==> config.mk <==
export PLATFORM = ihp-sg13g2
export DESIGN_NAME = stream_to_axi_w
export DESIGN_NICKNAME = d
export VERILOG_FILES = /design/src/rtl/stream_axi_pkg.sv /design/src/rtl/w_burst_buffer.sv /design/src/rtl/stream_to_axi_w.sv
export SDC_FILE = /design/constraint.sdc
export NUM_CORES = 1
export LEC_CHECK = 0
export BUFFER_PORTS_ARGS = -buffer_cell sg13g2_buf_2
export CORE_ASPECT_RATIO = 0.5
export CORE_MARGIN = 24
export CORE_UTILIZATION = 55
export DETAILED_ROUTE_END_ITERATION = 10
export GPL_TIMING_DRIVEN = 0
export PLACE_DENSITY = 0.77
export SYNTH_ARGS = -nofsm -noshare
export SYNTH_HDL_FRONTEND = slang
export SYNTH_HIERARCHICAL = 1
export SYNTH_SLANG_ARGS = --single-unit
==> constraint.sdc <==
create_clock -name clk -period 3.9 [get_ports clk]
set_clock_uncertainty 0.1 [all_clocks]
set_input_delay 0.195 -clock clk [delete_from_list [all_inputs] [get_ports clk]]
set_output_delay 0.195 -clock clk [all_outputs]
set_load 0.005 [all_outputs]
==> src/rtl/stream_axi_pkg.sv <==
// Shared types and field helpers for the AXI write-data stream decoder.
// The tag offset and strobe slot width depend on DATA_WIDTH, so they are functions.
package stream_axi_pkg;

    typedef enum logic [1:0] {
        META   = 2'd0,
        DATA   = 2'd1,
        REPLAY = 2'd2,
        DROP   = 2'd3
    } state_e;

    // LSB of the type tag, which sits in the top bits of every stream word.
    function automatic int tag_lsb(input int data_width, input int tag_width);
        return data_width - tag_width;
    endfunction

    // Bytes per beat, i.e. width of one strobe slot.
    function automatic int strb_slot_w(input int data_width);
        return data_width / 8;
    endfunction

endpackage

==> src/rtl/w_burst_buffer.sv <==
// BURST_SIZE x DATA_WIDTH register file that holds one burst until its strobes arrive.
// A single write port, a single combinational read port and a synchronous clear.
module w_burst_buffer #(
    parameter int DEPTH = 4,
    parameter int WIDTH = 128,
    parameter int IDX_W = 3
) (
    input  logic             clk,
    input  logic             resetn,
    input  logic             clr_i,
    input  logic             wr_en_i,
    input  logic [IDX_W-1:0] wr_idx_i,
    input  logic [WIDTH-1:0] wr_data_i,
    input  logic [IDX_W-1:0] rd_idx_i,
    output logic [WIDTH-1:0] rd_data_o
);

    localparam int AW = (DEPTH > 1) ? $clog2(DEPTH) : 1;
    localparam logic [IDX_W-1:0] DEPTH_IDX = IDX_W'(DEPTH);

    logic [WIDTH-1:0] mem_q [DEPTH];

    // NOTE: the storage is reset and cleared like ordinary flops, so it maps to
    // registers rather than a RAM macro; acceptable at a depth of a few beats.
    always_ff @(posedge clk or negedge resetn) begin
        if (!resetn) begin
            for (int k = 0; k < DEPTH; k++) mem_q[k] <= '0;
        end else if (clr_i) begin
            for (int k = 0; k < DEPTH; k++) mem_q[k] <= '0;
        end else if (wr_en_i && (wr_idx_i < DEPTH_IDX)) begin
            mem_q[wr_idx_i[AW-1:0]] <= wr_data_i;
        end
    end

    assign rd_data_o = (rd_idx_i < DEPTH_IDX) ? mem_q[rd_idx_i[AW-1:0]] : '0;

endmodule

==> src/rtl/stream_to_axi_w.sv <==
// Decodes a packed W-channel tap stream (metadata, data words, strobe word) and
// replays it as an AXI write-data burst once the trailing strobe word has arrived.
module stream_to_axi_w
    import stream_axi_pkg::*;
#(
    parameter int                           DATA_WIDTH        = 128,
    parameter int                           ID_WIDTH          = 32,
    parameter int                           USER_WIDTH        = 64,
    parameter int                           STREAM_TYPE_WIDTH = 3,
    parameter logic [STREAM_TYPE_WIDTH-1:0] STREAM_TYPE       = 3'b011,
    parameter int                           BURST_SIZE        = 4
) (
    input  logic                    clk,
    input  logic                    resetn,
    input  logic                    s_valid,
    output logic                    s_ready,
    input  logic [DATA_WIDTH-1:0]   s_data,
    input  logic                    s_last,
    output logic [ID_WIDTH-1:0]     AXIM_wid,
    output logic [DATA_WIDTH-1:0]   AXIM_wdata,
    output logic [DATA_WIDTH/8-1:0] AXIM_wstrb,
    output logic                    AXIM_wlast,
    output logic [USER_WIDTH-1:0]   AXIM_wuser,
    output logic                    AXIM_wvalid,
    input  logic                    AXIM_wready,
    output logic                    err_type,
    output logic                    err_len
);

    localparam int SW      = strb_slot_w(DATA_WIDTH);
    localparam int TAG_LSB = tag_lsb(DATA_WIDTH, STREAM_TYPE_WIDTH);
    localparam int F_W     = BURST_SIZE * SW;
    localparam int CW      = $clog2(BURST_SIZE + 1);
    localparam logic [CW-1:0] BURST_MAX = CW'(BURST_SIZE);

    state_e              state_q, state_d;
    logic [CW-1:0]       n_q, n_d;
    logic [CW-1:0]       i_q, i_d;
    logic [ID_WIDTH-1:0] id_q, id_d;
    logic [F_W-1:0]      strb_q, strb_d;
    logic                ovf_q, ovf_d;
    logic                err_type_q, err_type_d;
    logic                err_len_q, err_len_d;

    logic                   buf_wr_en;
    logic                   buf_clr;
    logic [DATA_WIDTH-1:0]  buf_rd_data;
    logic                   s_accept;
    logic                   replay;
    logic                   beat_last;
    logic [CW-1:0]          slot;
    logic [F_W-1:0]         strb_shift;
    logic [STREAM_TYPE_WIDTH-1:0] tag;

    assign tag       = s_data[TAG_LSB +: STREAM_TYPE_WIDTH];
    assign replay    = (state_q == REPLAY);
    assign s_ready   = resetn && !replay;
    assign s_accept  = s_valid && s_ready;
    assign beat_last = (i_q == n_q - CW'(1));

    // NOTE: every signal driven here gets a default first, so no path through
    // the case statement can leave one unassigned and infer a latch.
    always_comb begin
        state_d    = state_q;
        n_d        = n_q;
        i_d        = i_q;
        id_d       = id_q;
        strb_d     = strb_q;
        ovf_d      = ovf_q;
        err_type_d = 1'b0;
        err_len_d  = 1'b0;
        buf_wr_en  = 1'b0;
        buf_clr    = 1'b0;

        unique case (state_q)
            META: begin
                if (s_accept) begin
                    if (tag == STREAM_TYPE) begin
                        id_d    = s_data[ID_WIDTH-1:0];
                        n_d     = '0;
                        ovf_d   = 1'b0;
                        state_d = DATA;
                    end else begin
                        err_type_d = 1'b1;
                        if (!s_last) state_d = DROP;
                    end
                end
            end
            DATA: begin
                if (s_accept && !s_last) begin
                    if (n_q < BURST_MAX) begin
                        buf_wr_en = 1'b1;
                        n_d       = n_q + CW'(1);
                    end else begin
                        ovf_d = 1'b1;
                    end
                end else if (s_accept) begin
                    if (ovf_q || (n_q == '0)) begin
                        err_len_d = 1'b1;
                        n_d       = '0;
                        ovf_d     = 1'b0;
                        buf_clr   = 1'b1;
                        state_d   = META;
                    end else begin
                        strb_d  = s_data[F_W-1:0];
                        i_d     = '0;
                        state_d = REPLAY;
                    end
                end
            end
            REPLAY: begin
                if (AXIM_wready) begin
                    if (beat_last) begin
                        i_d     = '0;
                        state_d = META;
                    end else begin
                        i_d = i_q + CW'(1);
                    end
                end
            end
            DROP: begin
                if (s_accept && s_last) state_d = META;
            end
            default: state_d = META;
        endcase
    end

    // NOTE: sequential state uses non-blocking assignments only, so every flop
    // samples pre-edge values regardless of process ordering.
    always_ff @(posedge clk or negedge resetn) begin
        if (!resetn) begin
            state_q    <= META;
            n_q        <= '0;
            i_q        <= '0;
            id_q       <= '0;
            strb_q     <= '0;
            ovf_q      <= 1'b0;
            err_type_q <= 1'b0;
            err_len_q  <= 1'b0;
        end else begin
            state_q    <= state_d;
            n_q        <= n_d;
            i_q        <= i_d;
            id_q       <= id_d;
            strb_q     <= strb_d;
            ovf_q      <= ovf_d;
            err_type_q <= err_type_d;
            err_len_q  <= err_len_d;
        end
    end

    w_burst_buffer #(
        .DEPTH (BURST_SIZE),
        .WIDTH (DATA_WIDTH),
        .IDX_W (CW)
    ) u_buffer (
        .clk       (clk),
        .resetn    (resetn),
        .clr_i     (buf_clr),
        .wr_en_i   (buf_wr_en),
        .wr_idx_i  (n_q),
        .wr_data_i (s_data),
        .rd_idx_i  (i_q),
        .rd_data_o (buf_rd_data)
    );

    // The last beat owns the least-significant strobe slot, the first beat the highest used one.
    assign slot       = n_q - CW'(1) - i_q;
    assign strb_shift = strb_q >> (32'(slot) * SW);

    assign AXIM_wvalid = replay;
    assign AXIM_wdata  = replay ? buf_rd_data : '0;
    assign AXIM_wstrb  = replay ? strb_shift[SW-1:0] : '0;
    assign AXIM_wlast  = replay && beat_last;
    assign AXIM_wid    = replay ? id_q : '0;
    assign AXIM_wuser  = '0;
    assign err_type    = err_type_q;
    assign err_len     = err_len_q;

endmodule
After elaboration in Yosys (flattened, before gate mapping)
Index checks and enable logic that the tools add are counted.
{"block": "totals", "ff_bits": 619, "input_bits": 133}
{"block": "op_classes", "add_sub_neg": 4, "order_cmp": 5, "n_eq_ne": 18, "n_shift": 1, "n_mux": 52, "n_bitwise": 4, "reduce_logical": 21}
{"op": "2-to-1 mux 512 bit", "n": 2}
{"op": "2-to-1 mux 128 bit", "n": 5}
{"op": "bitwise mux 512 bit", "n": 1}
{"op": "binary-select mux 128 bit (select 2 bit)", "n": 1}
{"op": "demux 128 bit (select 2 bit)", "n": 1}
{"op": ">> shifter 64 x 7 -> 16 bit", "n": 1}
{"op": "2-to-1 mux 3 bit", "n": 11}
{"op": "2-to-1 mux 32 bit", "n": 1}
{"op": "2-to-1 mux 2 bit", "n": 9}
{"op": "2-to-1 mux 1 bit", "n": 16}
{"op": "2-to-1 mux 16 bit", "n": 1}
{"op": "inequality test 3 bit, second input constant", "n": 5}
{"op": "inequality test 2 bit, second input constant", "n": 7}
{"op": "case mux 3 bit (2 select lines)", "n": 2}
{"op": "AND reduction 6 bit", "n": 2}
{"op": "case mux 2 bit (4 select lines)", "n": 1}
{"op": "logical AND 1 bit", "n": 7}
{"op": "AND reduction 7 bit", "n": 1}
{"op": "adder 3 x 1 -> 3 bit, second input constant", "n": 2}
{"op": ">= comparator 3 bit, second input constant", "n": 2}
{"op": "less-than comparator 3 bit, second input constant", "n": 2}
{"op": "inverter 2 -> 3 bit", "n": 2}
{"op": "nonzero test 2 bit", "n": 3}
{"op": "AND reduction 5 bit", "n": 1}
{"op": "other kinds (16)", "n": 19}

Logic depth before layout (Yosys ltp)
Gate-level depths: netlist of run 1.
{"block": "depth", "ltp_word": 10, "mapped_depth": 10, "ltp_nobuf": 7}

Cells and area by module
Netlist of run 1, hierarchy kept.
{"module": "w_burst_buffer", "instances": 1, "cells_per_inst": 2111, "area_per_inst_um2": 49398.9}
{"module": "stream_to_axi_w", "instances": 1, "cells_per_inst": 582, "area_per_inst_um2": 11107.6}

Worst setup path before layout of run 1
No wires, ideal clock.
{"block": "synth_path", "path_type": "flip-flop to flip-flop", "start": "register state_q[1]", "end": "register u_buffer/mem_q[447] (netlist name)", "setup_ns": 0.122, "arrival_ns": 1.263, "required_ns": 3.678, "setup_slack_ns": 2.415, "path_stages_with_launch": 11, "period_less_slack_ns": 1.485, "cell_sequence": "dfrbpq_1 > nand3b_1 > buf_2 > nor3_1 > nor2b_2 > buf_8 > and2_1 > buf_4 > buf_8 > buf_8 > mux2_1"}
{"block": "synth_between", "elab_chain_len": 9, "elab_cells_between_ends": 14, "cone_classes": "eq/ne (2); mux (6); reduce/logical (6)"}
{"element": "start: declaration", "line_no": "stream_to_axi_w.sv:36", "text": "state_e state_q, state_d;"}
{"element": "start signal: assignment", "line_no": "stream_to_axi_w.sv:141", "text": "state_q <= state_d;"}
{"element": "== test 2 bit", "line_no": "stream_to_axi_w.sv:56", "text": "assign replay = (state_q == REPLAY);"}
{"element": "logical NOT 1 bit", "line_no": "stream_to_axi_w.sv:57", "text": "assign s_ready = resetn && !replay;"}
{"element": "logical AND 1 bit", "line_no": "stream_to_axi_w.sv:57"}
{"element": "logical AND 1 bit", "line_no": "stream_to_axi_w.sv:58", "text": "assign s_accept = s_valid && s_ready;"}
{"element": "logical AND 1 bit", "line_no": "stream_to_axi_w.sv:90", "text": "if (s_accept && !s_last) begin"}
{"element": "2-to-1 mux 1 bit", "line_no": "stream_to_axi_w.sv:90"}
{"element": "2-to-1 mux 1 bit (*)", "line_no": "stream_to_axi_w.sv:75", "text": "unique case (state_q)"}
{"element": "via buf_wr_en", "line_no": "stream_to_axi_w.sv:45", "text": "logic buf_wr_en;"}
{"element": "logical AND 1 bit (*)", "line_no": "w_burst_buffer.sv:30", "text": "end else if (wr_en_i && (wr_idx_i < DEPTH_IDX)) begin"}
{"element": "nonzero test 2 bit (no line) (*)"}
{"element": "end signal: indexed assignment", "line_no": "w_burst_buffer.sv:31", "text": "mem_q[wr_idx_i[AW-1:0]] <= wr_data_i;"}
{"element": "end: declaration", "line_no": "w_burst_buffer.sv:21", "text": "logic [WIDTH-1:0] mem_q [DEPTH];"}
Mark *: on every way through the listed nets, which the timed path passes. The rest lies on a longest branch.
A chain may end at the register's enable or synchronous reset.

Final worst setup path of run 1
{"block": "layout_path", "start": "input port resetn", "end": "register u_buffer/mem_q[473] (netlist name)"}
{"block": "layout_between", "elab_chain_len": 7, "elab_cells_between_ends": 11, "cone_classes": "mux (6); reduce/logical (5)"}
{"element": "start: declaration", "line_no": "stream_to_axi_w.sv:14", "text": "input logic resetn,"}
{"element": "logical AND 1 bit", "line_no": "stream_to_axi_w.sv:57"}
{"element": "logical AND 1 bit", "line_no": "stream_to_axi_w.sv:58"}
{"element": "logical AND 1 bit", "line_no": "stream_to_axi_w.sv:90"}
{"element": "2-to-1 mux 1 bit", "line_no": "stream_to_axi_w.sv:90"}
{"element": "2-to-1 mux 1 bit", "line_no": "stream_to_axi_w.sv:75"}
{"element": "via buf_wr_en", "line_no": "stream_to_axi_w.sv:45"}
{"element": "logical AND 1 bit", "line_no": "w_burst_buffer.sv:30"}
{"element": "nonzero test 2 bit (no line)"}
The timed path passes the listed nets, and every way through them passes these cells.

==> qor.yml, run 1 <==
routing:
  drt_pass1_iterations: 5
  detailroute.wirelength.metal4_mm: 5.40
  vias: 23200
  wl_metal3_mm: 61.5
  routed_via_density: 6.56
  metal2Wirelength_mm: 76.7
  drt-wirelength-per-cell_um: 40.6
  ant_nets: 0
  drt_drc_violations_left: 0
  finalWirelength_mm: 144
  first_drt_iteration_drcs: 1234
synthesis:
  ys_seq_area_frac: 0.501
  yosys_register_bits: 619
  ys_top_cells_by_area: "sg13g2_dfrbpq_1 50%, sg13g2_mux2_1 18%, sg13g2_nor2b_1 12%"
  synth.distinct_cells: 33
  synth.most_common_cell: "sg13g2_nor2b_1"
  post_synth.cell_area_avg_um2: 22.5
  post_synth_most_frequent_cells: "769 x sg13g2_nor2b_1, 619 x sg13g2_dfrbpq_1, 605 x sg13g2_mux2_1"
  synth.largest_area_cell: "sg13g2_dfrbpq_1"
  count_of_mapped_cells_out_of_synthesis: 2693
  synthesis.yosys.warnings: 4
  share_of_yosys_cell_area_claimed_by_the_top_area_cell_type: 0.501
  mappedNetlistArea_mm2: 0.0605
  ys.flop_type: "sg13g2_dfrbpq_1"
sta:
  slew_headroom: 0.770
  timing.final.ws_setup_ps: 296
  number_of_max_fanout_violations_in_the_final_report: 1
  max_freq_mhz: 277
  finalSetupViolations: 0
  hold_violation_total_from_the_final_report: 0
  fin_hold_ws_ps: 58.7
  crit_path_time_final_ps: 3600
  rsz_0062_raised_after_global_routing: "no"
  worst-slew-pin-transition_ps: 577
  post-route-period-util: 0.924
  slew_viol_final: 0
critical_path:
  cp.arrival_ps: 3710
  crit_required_ps: 4000
  cp_max_fo: 8
  worstSetupStartpointType: "input pin"
  element_type_at_the_critical_path_end: "flop"
  worstSetupPathType: "input pin to flop"
clocking:
  clock_path_buffers: 3
  cts_resized: 0
  path_clk_slew_ps: 20
  tritoncts: "done"
  cts.htree.levels: 4
  cts-buffers-inserted: 95
  clock-sinks: 619
  clkLatencyLatePin_ps: 330
  clock_tree.root_cell: "sg13g2_buf_16"
final_layout:
  final.fill_count: 4734
  ant_diodes: 0
  syn_to_final_growth_pct: 18.2
  post_layout_nonfiller_instances: 3539
  fin_area_mm2: 0.0715
  design.final.nets: 3671
  final_layout_size_suffix_gt1_frac: 0.170
global_route:
  total_routing_usage_gr: 0.124
  grt_overflow_total: 0
  grt_pass1_wl_mm: 207
  vias_in_the_first_global_route: 24800
  pin_count_of_the_biggest_net_entering_global_routing: 17
  grt_antenna_before_repair: 0
die:
  rows: 61
  nWellTaps: 0
  start_util: 0.560
  die_width_um: 517
  die_height_um: 283
  floorplan.core_area_mm2: 0.108
  io_pins: 378
  design.die.area_mm2: 0.146
placed_design:
  place.port_buffers: 313
  place.gp.congestion: 0.508
  placed_cells_incl_taps: 3376
  place_hpwl_mm: 110
  place_ws_ps: -26.6
  dpl-instance-area_mm2: 0.0660
power_and_ir_drop:
  p_total_uw: 23700
  static_leakage_uw: 2.89
  worst_vdd_drop_mv: 5.69
  cellPowerDensity_mw_per_mm2: 331
worst_hold_path:
  min_path_type: "input pin to flop"
flow_run:
  drv_cap: 0
outcome:
  outcome: "finished, violations left"
  failed_checks: "max-fanout violations"
-- power breakdown --
part / switching (uW) / internal (uW) / total [uW]
Clock: 1930 / 3650 / 5580
Combinational: 2570 / 4170 / 6730
Sequential: 563 / 10800 / 11400
-- metrics by stage --
step,TNS [ps],utilization
finish,0,0.661
global route,0,0.661
CTS,0,0.661
detailed placement,-260,0.611
global placement,-5375780,0.590
floorplan,0,-
-- sequential cells by signal, summed over array words and instances (netlist names) --
name / count
state_q: 2
i_q: 3
id_q: 32
u_buffer/mem_q: 512
ovf_q: 1
err_type: 1
n_q: 3
strb_q: 64
err_len: 1
-- layer usage --
layer	track usage	part of all wire	up-vias
Metal1	-	-	11400
Metal2	0.307	0.53	11200
Metal3	0.191	0.43	576
Metal4	0.00848	0.038	8
Metal5	0	0.00044	-
-- kinds of logic (layout without fill, tap and decap cells) --
kind of cell	count (synthesis)	after routing	synth area share
flip-flops	619	619	0.501
other	1	64	0.000120
XOR/XNOR	4	4	0.000960
AND/OR/NAND/NOR	1009	1009	0.153
buffers and inverters	288	1071	0.0688
AO/OA/AOI/OAI	23	23	0.00399
multiplexers	749	749	0.272
-- worst max-delay path, stage by stage --
cell	delay, ps
sg13g2_buf_2	50
sg13g2_buf_1	250
sg13g2_buf_1	280
sg13g2_buf_1	210
sg13g2_buf_1	140
sg13g2_buf_1	230
sg13g2_nand3b_1	130
sg13g2_buf_2	100
sg13g2_buf_1	150
sg13g2_nor3_1	220
sg13g2_nor2b_2	180
sg13g2_buf_8	80
sg13g2_buf_1	190
sg13g2_and2_1	140
sg13g2_buf_4	120
sg13g2_buf_8	90
sg13g2_buf_1	300
sg13g2_buf_8	170
sg13g2_buf_1	240
sg13g2_mux2_1	230
-- worst paths after layout --
kind,startpoint,endpoint,slack (ps),depth (start not counted)
worst min register to register,ovf_q$_DFFE_PN0P_,ovf_q$_DFFE_PN0P_,200,2
max in group asynchronous,resetn,u_buffer/mem_q[224]$_DFFE_PN0P_,2370,6
worst max register to register,state_q[1]$_DFFE_PN0P_,u_buffer/mem_q[473]$_DFFE_PN0P_,1150,14
worst min-delay path,s_data[0],strb_q[0]$_DFFE_PN0P_,60,2
min in group asynchronous,resetn,u_buffer/mem_q[429]$_DFFE_PN0P_,590,4
worst max-delay path,resetn,u_buffer/mem_q[473]$_DFFE_PN0P_,300,20
-- placed cells by master, fill, tap and decap left out, types with 47 or more instances in the layout --
master,instances
sg13g2_and2_1,169
sg13g2_buf_1,426
sg13g2_buf_16,124
sg13g2_buf_2,366
sg13g2_buf_4,47
sg13g2_dfrbpq_1,619
sg13g2_dlygate4sd3_1,64
sg13g2_mux2_1,605
sg13g2_mux4_1,144
sg13g2_nor2b_1,769
sg13g2_tielo,64
-- what timing repair did --
item,CTS,global route
hold buffers,64,0
endpoints found under the hold margin,94,0
setup buffers,0,0
-- layout make-up --
type	instances	area (um2)	area share
flip-flops and latches	619	30300	0.424
multi-input cells	1785	26000	0.364
plain buffers	284	4140	0.0579
repair buffers	685	6120	0.0856
tie cells	64	464	0.00649
inverters	4	23.6	0.000330
clock buffers	98	4450	0.0621
(Power assumes the default switching activity.)
==> run 2, diff against run 1 <==
Settings changed: CORE_ASPECT_RATIO 0.5 to 0.6.
==> run 2 against run 1 <==
The flow still finishes with violations (max-fanout violations). Flip-flop and latch count stayed put. Wire length is 7.7% higher. Die area is 0.61% lower. Cell area is 0.10% higher. First-iteration DRC count is 21% higher. Total power is 0.94% higher. Global-route usage is 1.0 points higher. Register-to-register slack better by 130 ps.
==> qor.yml, run 2 (synthesized netlist as in run 1, its figures left out) <==
outcome:
  outcome: "finished, violations left"  # unchanged
  failed_checks: "max-fanout violations"  # unchanged
global_route:
  grt_antenna_before_repair: 0  # unchanged
  total_routing_usage_gr: 0.134  # was 0.124
  vias_in_the_first_global_route: 25400  # was 24800
  pin_count_of_the_biggest_net_entering_global_routing: 17  # unchanged
  grt_pass1_wl_mm: 222  # was 207 mm
  grt_overflow_total: 0  # unchanged
routing:
  routed_via_density: 6.74  # was 6.56
  routed.top_layer: "Metal5"  # unchanged
  first_drt_iteration_drcs: 1487  # was 1234
  vias: 23900  # was 23200
  drt_drc_violations_left: 0  # unchanged
  drt-wirelength-per-cell_um: 43.6  # was 40.6 um
  detailroute.wirelength.metal4_mm: 4.45  # was 5.40 mm
  metal2Wirelength_mm: 77.2  # was 76.7 mm
  drt_pass1_iterations: 4  # was 5
  finalWirelength_mm: 155  # was 144 mm
  wl_metal3_mm: 72.9  # was 61.5 mm
  ant_nets: 0  # unchanged
critical_path:
  worstSetupPathType: "input pin to flop"  # unchanged
  timing.critical_path.slowest_stage_cell: "sg13g2_buf_1"  # unchanged
  crit_required_ps: 4010  # was 4000 ps
  timing.critical_path.cells: "buf_2 -> buf_1 -> buf_1 -> buf_1 -> nand3b_1 -> buf_2 -> buf_1 -> nor3_1 -> nor2b_2 -> buf_8 -> buf_1 -> nand2_2 -> buf_4 -> buf_8 -> buf_1 -> buf_8 -> buf_1 -> mux2_1"  # was buf_2 -> buf_1 -> buf_1 -> buf_1 -> buf_1 -> buf_1 -> nand3b_1 -> buf_2 -> buf_1 -> nor3_1 -> nor2b_2 -> buf_8 -> buf_1 -> and2_1 -> buf_4 -> buf_8 -> buf_1 -> buf_8 -> buf_1 -> mux2_1
  worst_setup_path_startpoint: "resetn"  # unchanged
  crit_path_buf_inv_count: 13  # was 15
  cp.arrival_ps: 3310  # was 3710 ps
  timing.rr.start: "state_q[1]$_DFFE_PN0P_"  # unchanged
  cp_max_fo: 8  # unchanged
  element_type_at_the_critical_path_end: "flop"  # unchanged
  worstSetupStartpointType: "input pin"  # unchanged
  critical-path-top-cell-by-count: "sg13g2_buf_1"  # unchanged
  r2r_setup_slack_ps: 1280  # was 1150 ps
  critical_path.top_delay_family: "buffers and inverters"  # unchanged
  delay_contributed_by_the_slowest_stage_of_the_critical_path_ps: 300  # about the same
final_layout:
  syn_to_final_growth_pct: 18.3  # was 18.2%
  utilization: 0.660  # was 0.661
  final_cell_mix: "769 x sg13g2_nor2b_1, 619 x sg13g2_dfrbpq_1, 605 x sg13g2_mux2_1, 427 x sg13g2_buf_1, 366 x sg13g2_buf_2"  # was 769 x sg13g2_nor2b_1, 619 x sg13g2_dfrbpq_1, 605 x sg13g2_mux2_1, 426 x sg13g2_buf_1, 366 x sg13g2_buf_2
  post_layout_nonfiller_instances: 3544  # was 3539
  commonest_non_fill_non_tap_cell_in_the_layout: "sg13g2_nor2b_1"  # unchanged
  largest_register: "u_buffer/mem_q"  # unchanged
  design.final.nets: 3676  # was 3671
  layout_top_registers: "u_buffer/mem_q x512, strb_q x64, id_q x32"  # unchanged
  final_layout_size_suffix_gt1_frac: 0.170  # about the same
  ant_diodes: 0  # unchanged
  largest_register_ff_count: 512  # unchanged
clocking:
  hold_buffers: 66  # was 64
  clock_tree.root_cell: "sg13g2_buf_16"  # unchanged
  clkLatencyLatePin_ps: 330  # about the same
  cts-buffers-inserted: 95  # unchanged
  clock_path_buffers: 3  # unchanged
  path_clk_slew_ps: 20  # about the same
  cts_resized: 0  # unchanged
  cts.htree.levels: 4  # unchanged
  cts_setup_buffers: 0  # unchanged
  clock-sinks: 619  # unchanged
  tritoncts: "done"  # unchanged
sta:
  fin_hold_ws_ps: 44.1  # was 58.7 ps
  timing.final.ws_setup_ps: 704  # was 296 ps
  crit_path_time_final_ps: 3200  # was 3600 ps
  timing.setup.tns_ps: 0  # unchanged
  rsz_0062_raised_after_global_routing: "no"  # unchanged
  max_freq_mhz: 313  # was 277 MHz
  slew_headroom: 0.765  # was 0.770
  hold_violation_total_from_the_final_report: 0  # unchanged
  worst-slew-pin-transition_ps: 589  # was 577 ps
  slew_viol_final: 0  # unchanged
  finalSetupViolations: 0  # unchanged
  post-route-period-util: 0.820  # was 0.924
  number_of_max_fanout_violations_in_the_final_report: 1  # unchanged
die:
  floorplan.core_area_mm2: 0.108  # about the same
  start_util: 0.558  # was 0.560
  io_pins: 378  # unchanged
  die_width_um: 476  # was 517 um
  design.die.area_mm2: 0.145  # was 0.146 mm2
  die_height_um: 305  # was 283 um
  rows: 67  # was 61
  nWellTaps: 0  # unchanged
placed_design:
  place.gp.congestion: 0.529  # was 0.508
  place_hpwl_mm: 121  # was 110 mm
  place_ws_ps: 368  # was -26.6 ps
  place.port_buffers: 313  # unchanged
  placed_cells_incl_taps: 3377  # was 3376
worst_hold_path:
  min_path_type: "input pin to flop"  # unchanged
  hold_wc_startpoint: "s_data[1]"  # was s_data[0]
flow_run:
  drv_cap: 0  # unchanged
power_and_ir_drop:
  cellPowerDensity_mw_per_mm2: 334  # was 331 mW/mm2
  static_leakage_uw: 2.90  # was 2.89 uW
  worst_vdd_drop_mv: 4.53  # was 5.69 mV
[run 2: path summary, 6_finish.rpt]
check,to,cells past startpoint
max reg2reg,u_buffer/mem_q[212]$_DFFE_PN0P_,14
min reg2reg,ovf_q$_DFFE_PN0P_,2
max,u_buffer/mem_q[212]$_DFFE_PN0P_,18
max in group asynchronous,u_buffer/mem_q[417]$_DFFE_PN0P_,6
min,strb_q[1]$_DFFE_PN0P_,2
min in group asynchronous,u_buffer/mem_q[72]$_DFFE_PN0P_,3
[run 2: worst reg2reg max path, stage delays in order, from the launching register on]
cell	delay, ps
sg13g2_dfrbpq_1	210
sg13g2_nand3b_1	120
sg13g2_buf_2	110
sg13g2_buf_1	140
sg13g2_nor3_1	160
sg13g2_nor2b_2	160
sg13g2_buf_8	80
sg13g2_buf_1	180
sg13g2_nand2_2	70
sg13g2_buf_4	140
sg13g2_buf_8	120
sg13g2_buf_1	300
sg13g2_buf_8	180
sg13g2_buf_1	230
sg13g2_mux2_1	210
[run 2: through the flow]
| stage | instance area, um2 | power (uW) |
|---|---|---|
| 2_1_floorplan | 61000 | 16100 |
| 3_5_place_dp | 66000 | 18200 |
| 6_report | 71600 | 23900 |
| 5_1_grt | 71600 | 24600 |
| 4_1_cts | 71600 | 23800 |
| 3_3_place_gp | 63800 | 17900 |
[run 2: power breakdown]
part / total (uW) / internal [uW] / switching (uW)
clock: 5610 / 3650 / 1960
combinational: 6880 / 4180 / 2710
sequential: 11400 / 10800 / 609
total: 23900 / 18600 / 5270
[run 2: layout make-up]
class | instances | area (um2)
Multi-Input combinational cell | 1785 | 26000
Inverter | 4 | 23.6
Timing Repair Buffer | 690 | 6190
Fill cell | 4758 | 36800
Clock buffer | 98 | 4450
Tie cell | 64 | 464
Sequential cell | 619 | 30300
Buffer | 284 | 4140
[run 2: routing by layer]
layer	vias up	global-route usage
Metal1	11400	-
Metal2	11900	0.309
Metal3	585	0.230
Metal4	11	0.00521
Metal5	-	0
==> run 3, diff against run 2 <==
Settings changed: ABC_AREA set to 1, PLACE_DENSITY 0.77 to 0.76.
Clock period 3.9 ns to 3 ns, I/O delays scaled along.
==> run 3 against run 2 <==
The run still ends with max-fanout violations unresolved. Total power is 37% higher. Combinational power grew 63%. Core utilization is 0.67 points higher. Synthesized area is 13% higher. Wire length increased by 23%. First-iteration DRC count increased by 42%. Count of clock-buffer cells in the layout stayed put.
==> qor.yml, run 3 <==
sta:
  max_freq_mhz: 357
  post-route-period-util: 0.935
  crit_path_time_final_ps: 2800
  finalSetupViolations: 0  # unchanged
  timing.setup.tns_ps: 0  # unchanged
  slew_headroom: 0.708  # was 0.765
  worst-slew-pin-transition_ps: 733  # was 589 ps
  rsz_0062_raised_after_global_routing: "no"  # unchanged
  slew_viol_final: 0  # unchanged
  hold_violation_total_from_the_final_report: 0  # unchanged
  number_of_max_fanout_violations_in_the_final_report: 1  # unchanged
routing:
  routed.top_layer: "Metal5"  # unchanged
  drt_pass1_iterations: 4  # unchanged
  metal2Wirelength_mm: 84.2  # was 77.2 mm
  routed_via_density: 5.94  # was 6.74
  drt-wirelength-per-cell_um: 34.1  # was 43.6 um
  drt_drc_violations_left: 0  # unchanged
  finalWirelength_mm: 190  # was 155 mm
  detailroute.wirelength.metal4_mm: 8.37  # was 4.45 mm
  ant_nets: 0  # unchanged
  vias: 33100  # was 23900
  first_drt_iteration_drcs: 2111  # was 1487
  wl_metal3_mm: 95.7  # was 72.9 mm
die:
  nWellTaps: 0  # unchanged
  start_util: 0.561  # was 0.558
  io_pins: 378  # unchanged
  design.die.area_mm2: 0.162  # was 0.145 mm2
  rows: 71  # was 67
  die_height_um: 322  # was 305 um
  floorplan.core_area_mm2: 0.122  # was 0.108 mm2
  die_width_um: 504  # was 476 um
global_route:
  total_routing_usage_gr: 0.148  # was 0.134
  pin_count_of_the_biggest_net_entering_global_routing: 17  # unchanged
  grt_pass1_wl_mm: 273  # was 222 mm
  grt_overflow_total: 0  # unchanged
  grt_antenna_before_repair: 1  # was 0
  vias_in_the_first_global_route: 33900  # was 25400
clocking:
  tritoncts: "done"  # unchanged
  cts_setup_buffers: 0  # unchanged
  clock_tree.root_cell: "sg13g2_buf_16"  # unchanged
  cts-buffers-inserted: 95  # unchanged
  clkLatencyLatePin_ps: 330  # about the same
  cts.htree.levels: 4  # unchanged
  path_clk_slew_ps: 30  # was 20 ps
  clock_path_buffers: 3  # unchanged
  clock-sinks: 619  # unchanged
final_layout:
  final.fill_count: 5966  # was 4758
  commonest_non_fill_non_tap_cell_in_the_layout: "sg13g2_nand2_1"  # was sg13g2_nor2b_1
  regArea_mm2: 0.0303  # unchanged
  syn_to_final_growth_pct: 18.9  # was 18.3%
  final_cell_mix: "930 x sg13g2_nand2_1, 709 x sg13g2_nand2_2, 619 x sg13g2_dfrbpq_1, 521 x sg13g2_nand3_1, 507 x sg13g2_buf_1"  # was 769 x sg13g2_nor2b_1, 619 x sg13g2_dfrbpq_1, 605 x sg13g2_mux2_1, 427 x sg13g2_buf_1, 366 x sg13g2_buf_2
  largest_register: "u_buffer/mem_q"  # unchanged
  final_layout_size_suffix_gt1_frac: 0.281  # was 0.170
  multi_input_area_mm2: 0.0292  # was 0.0260 mm2
  utilization: 0.667  # was 0.660
  ant_diodes: 0  # unchanged
  design.final.nets: 5709  # was 3676
  layout_top_registers: "u_buffer/mem_q x512, strb_q x64, id_q x32"  # unchanged
  largest_register_ff_count: 512  # unchanged
synthesis:
  ys_top_cells_by_area: "sg13g2_dfrbpq_1 44%, sg13g2_nand2_2 11%, sg13g2_nand2_1 9.8%"  # was sg13g2_dfrbpq_1 50%, sg13g2_mux2_1 18%, sg13g2_nor2b_1 12%
  synth.most_common_cell: "sg13g2_nand2_1"  # was sg13g2_nor2b_1
  mappedNetlistArea_mm2: 0.0686  # was 0.0605 mm2
  post_synth_most_frequent_cells: "930 x sg13g2_nand2_1, 709 x sg13g2_nand2_2, 619 x sg13g2_dfrbpq_1"  # was 769 x sg13g2_nor2b_1, 619 x sg13g2_dfrbpq_1, 605 x sg13g2_mux2_1
  share_of_yosys_cell_area_claimed_by_the_top_area_cell_type: 0.442  # was 0.501
  synth.distinct_cells: 28  # was 33
  ys.flop_type: "sg13g2_dfrbpq_1"  # unchanged
  yosys_register_bits: 619  # unchanged
  count_of_mapped_cells_out_of_synthesis: 4549  # was 2693
  ys_seq_area_frac: 0.442  # was 0.501
  post_synth.cell_area_avg_um2: 15.1  # was 22.5 um2
  synthesis.yosys.warnings: 4  # unchanged
  synth.largest_area_cell: "sg13g2_dfrbpq_1"  # unchanged
worst_hold_path:
  hold-path-endpoint: "u_buffer/mem_q[383]$_DFFE_PN0P_"  # was strb_q[1]$_DFFE_PN0P_
  min_path_cells: 4  # was 2
  min_path_type: "input pin to flop"  # unchanged
  hold_wc_startpoint: "s_data[127]"  # was s_data[1]
critical_path:
  cp.arrival_ps: 2550  # was 3310 ps
  element_type_at_the_critical_path_end: "primary output"  # was flop
  ff2ff_path_depth: 17  # was 14
  r2r_setup_slack_ps: 360  # was 1280 ps
  crit_required_ps: 2750  # was 4010 ps
  timing.rr.start: "state_q[0]$_DFFE_PN0P_"  # was state_q[1]$_DFFE_PN0P_
  worstSetupStartpointType: "flop"  # was input pin
  reg_to_reg_critical_path_endpoint: "u_buffer/mem_q[288]$_DFFE_PN0P_"  # was u_buffer/mem_q[212]$_DFFE_PN0P_
  worstSetupPathType: "flop to primary output"  # was input pin to flop
  cp_max_fo: 8  # unchanged
outcome:
  outcome: "finished, violations left"  # unchanged
  failed_checks: "max-fanout violations"  # unchanged
power_and_ir_drop:
  worst_vdd_drop_mv: 27.0  # was 4.53 mV
  static_leakage_uw: 3.20  # was 2.90 uW
  cellPowerDensity_mw_per_mm2: 402  # was 334 mW/mm2
placed_design:
  place.gp.congestion: 0.530  # was 0.529
  place.port_buffers: 313  # unchanged
  place_hpwl_mm: 151  # was 121 mm
flow_run:
  drv_cap: 0  # unchanged
run 3: cell types whose count changed in the layout (fill, tap and decap cells not counted), sizes merged, moves of 216 or more:
cell and change:
buf +216, mux2 -569, nand3 +513, inv +326
nor2b -366, nand2 +1630
run 3: logic make-up after synthesis:
logic type / count (synthesis) / synth area share
AOI/OAI and AO/OA: 244 / 0.0323
xor gates and xnor gates: 3 / 0.000634
buffers and inverters: 715 / 0.133
DFF: 619 / 0.442
muxes: 36 / 0.00951
other: 1 / 0.000106
and+or+nand+nor: 2931 / 0.383
run 3: metal layers:
metal | vias to the layer above | track usage
Metal5 | - | 0.00346
Metal4 | 69 | 0.00829
Metal2 | 15500 | 0.310
Metal3 | 1102 | 0.273
Metal1 | 16500 | -
run 3: worst max-delay path by stage:
stage	slack, ps	depth (start not counted)	to	start
detailed placement	-810	18	u_buffer/mem_q[387]$_DFFE_PN0P_	resetn
floorplan	1450	13	u_buffer/mem_q[143]$_DFFE_PN0P_	state_q[1]$_DFFE_PN0P_
global route	10	11	AXIM_wdata[99]	i_q[0]$_DFFE_PN0P_
global placement	-5580	11	u_buffer/mem_q[105]$_DFFE_PN0P_	resetn
CTS	5	18	u_buffer/mem_q[289]$_DFFE_PN0P_	resetn
finish	200	11	AXIM_wdata[99]	i_q[0]$_DFFE_PN0P_
run 3: layout make-up:
cell class | count | area share
Tie cell | 64 | 0.00569
Multi-Input combinational cell | 3214 | 0.358
Timing Repair Buffer | 867 | 0.0989
Clock buffer | 98 | 0.0545
Sequential cell | 619 | 0.371
Inverter | 330 | 0.0226
Buffer | 385 | 0.0890
run 3: timing repair:
| item | in CTS | in global routing |
|---|---|---|
| hold buffers | 130 | 0 |
| endpoints found under the setup margin | 283 | 331 |
| resized for setup | 5 | 9 |
| endpoints found under the hold margin | 442 | 0 |
run 3: through the flow:
stage | power, uW | cells | worst slack, ps | hold slack [ps] | area (um2)
2_1_floorplan | 21100 | 4612 | 1450 | 147 | 69100
3_3_place_gp | 24600 | 4925 | -5580 | 172 | 71900
3_5_place_dp | 25200 | 5350 | -811 | 178 | 75000
4_1_cts | 32500 | 5578 | 4.83 | 10.4 | 81600
5_1_grt | 34100 | 5577 | 9.70 | 18.4 | 81600
6_report | 32800 | 5577 | 196 | 69.3 | 81600
run 3: critical path, cell delays in order, from the launching register on:
cell             delay, ps
sg13g2_dfrbpq_1        260
sg13g2_buf_8           140
sg13g2_buf_8            90
sg13g2_buf_1           520
sg13g2_buf_8           210
sg13g2_buf_1           190
sg13g2_nor2_1           80
sg13g2_nor2b_1          60
sg13g2_nand2_1          60
sg13g2_a21oi_1         330
sg13g2_nor2b_1         180
sg13g2_buf_2           100
run 3: power breakdown:
| group | internal [uW] | switching (uW) |
|---|---|---|
| combinational | 4890 | 6270 |
| clock | 4750 | 2630 |
| sequential | 13700 | 596 |
| total | 23300 | 9500 |
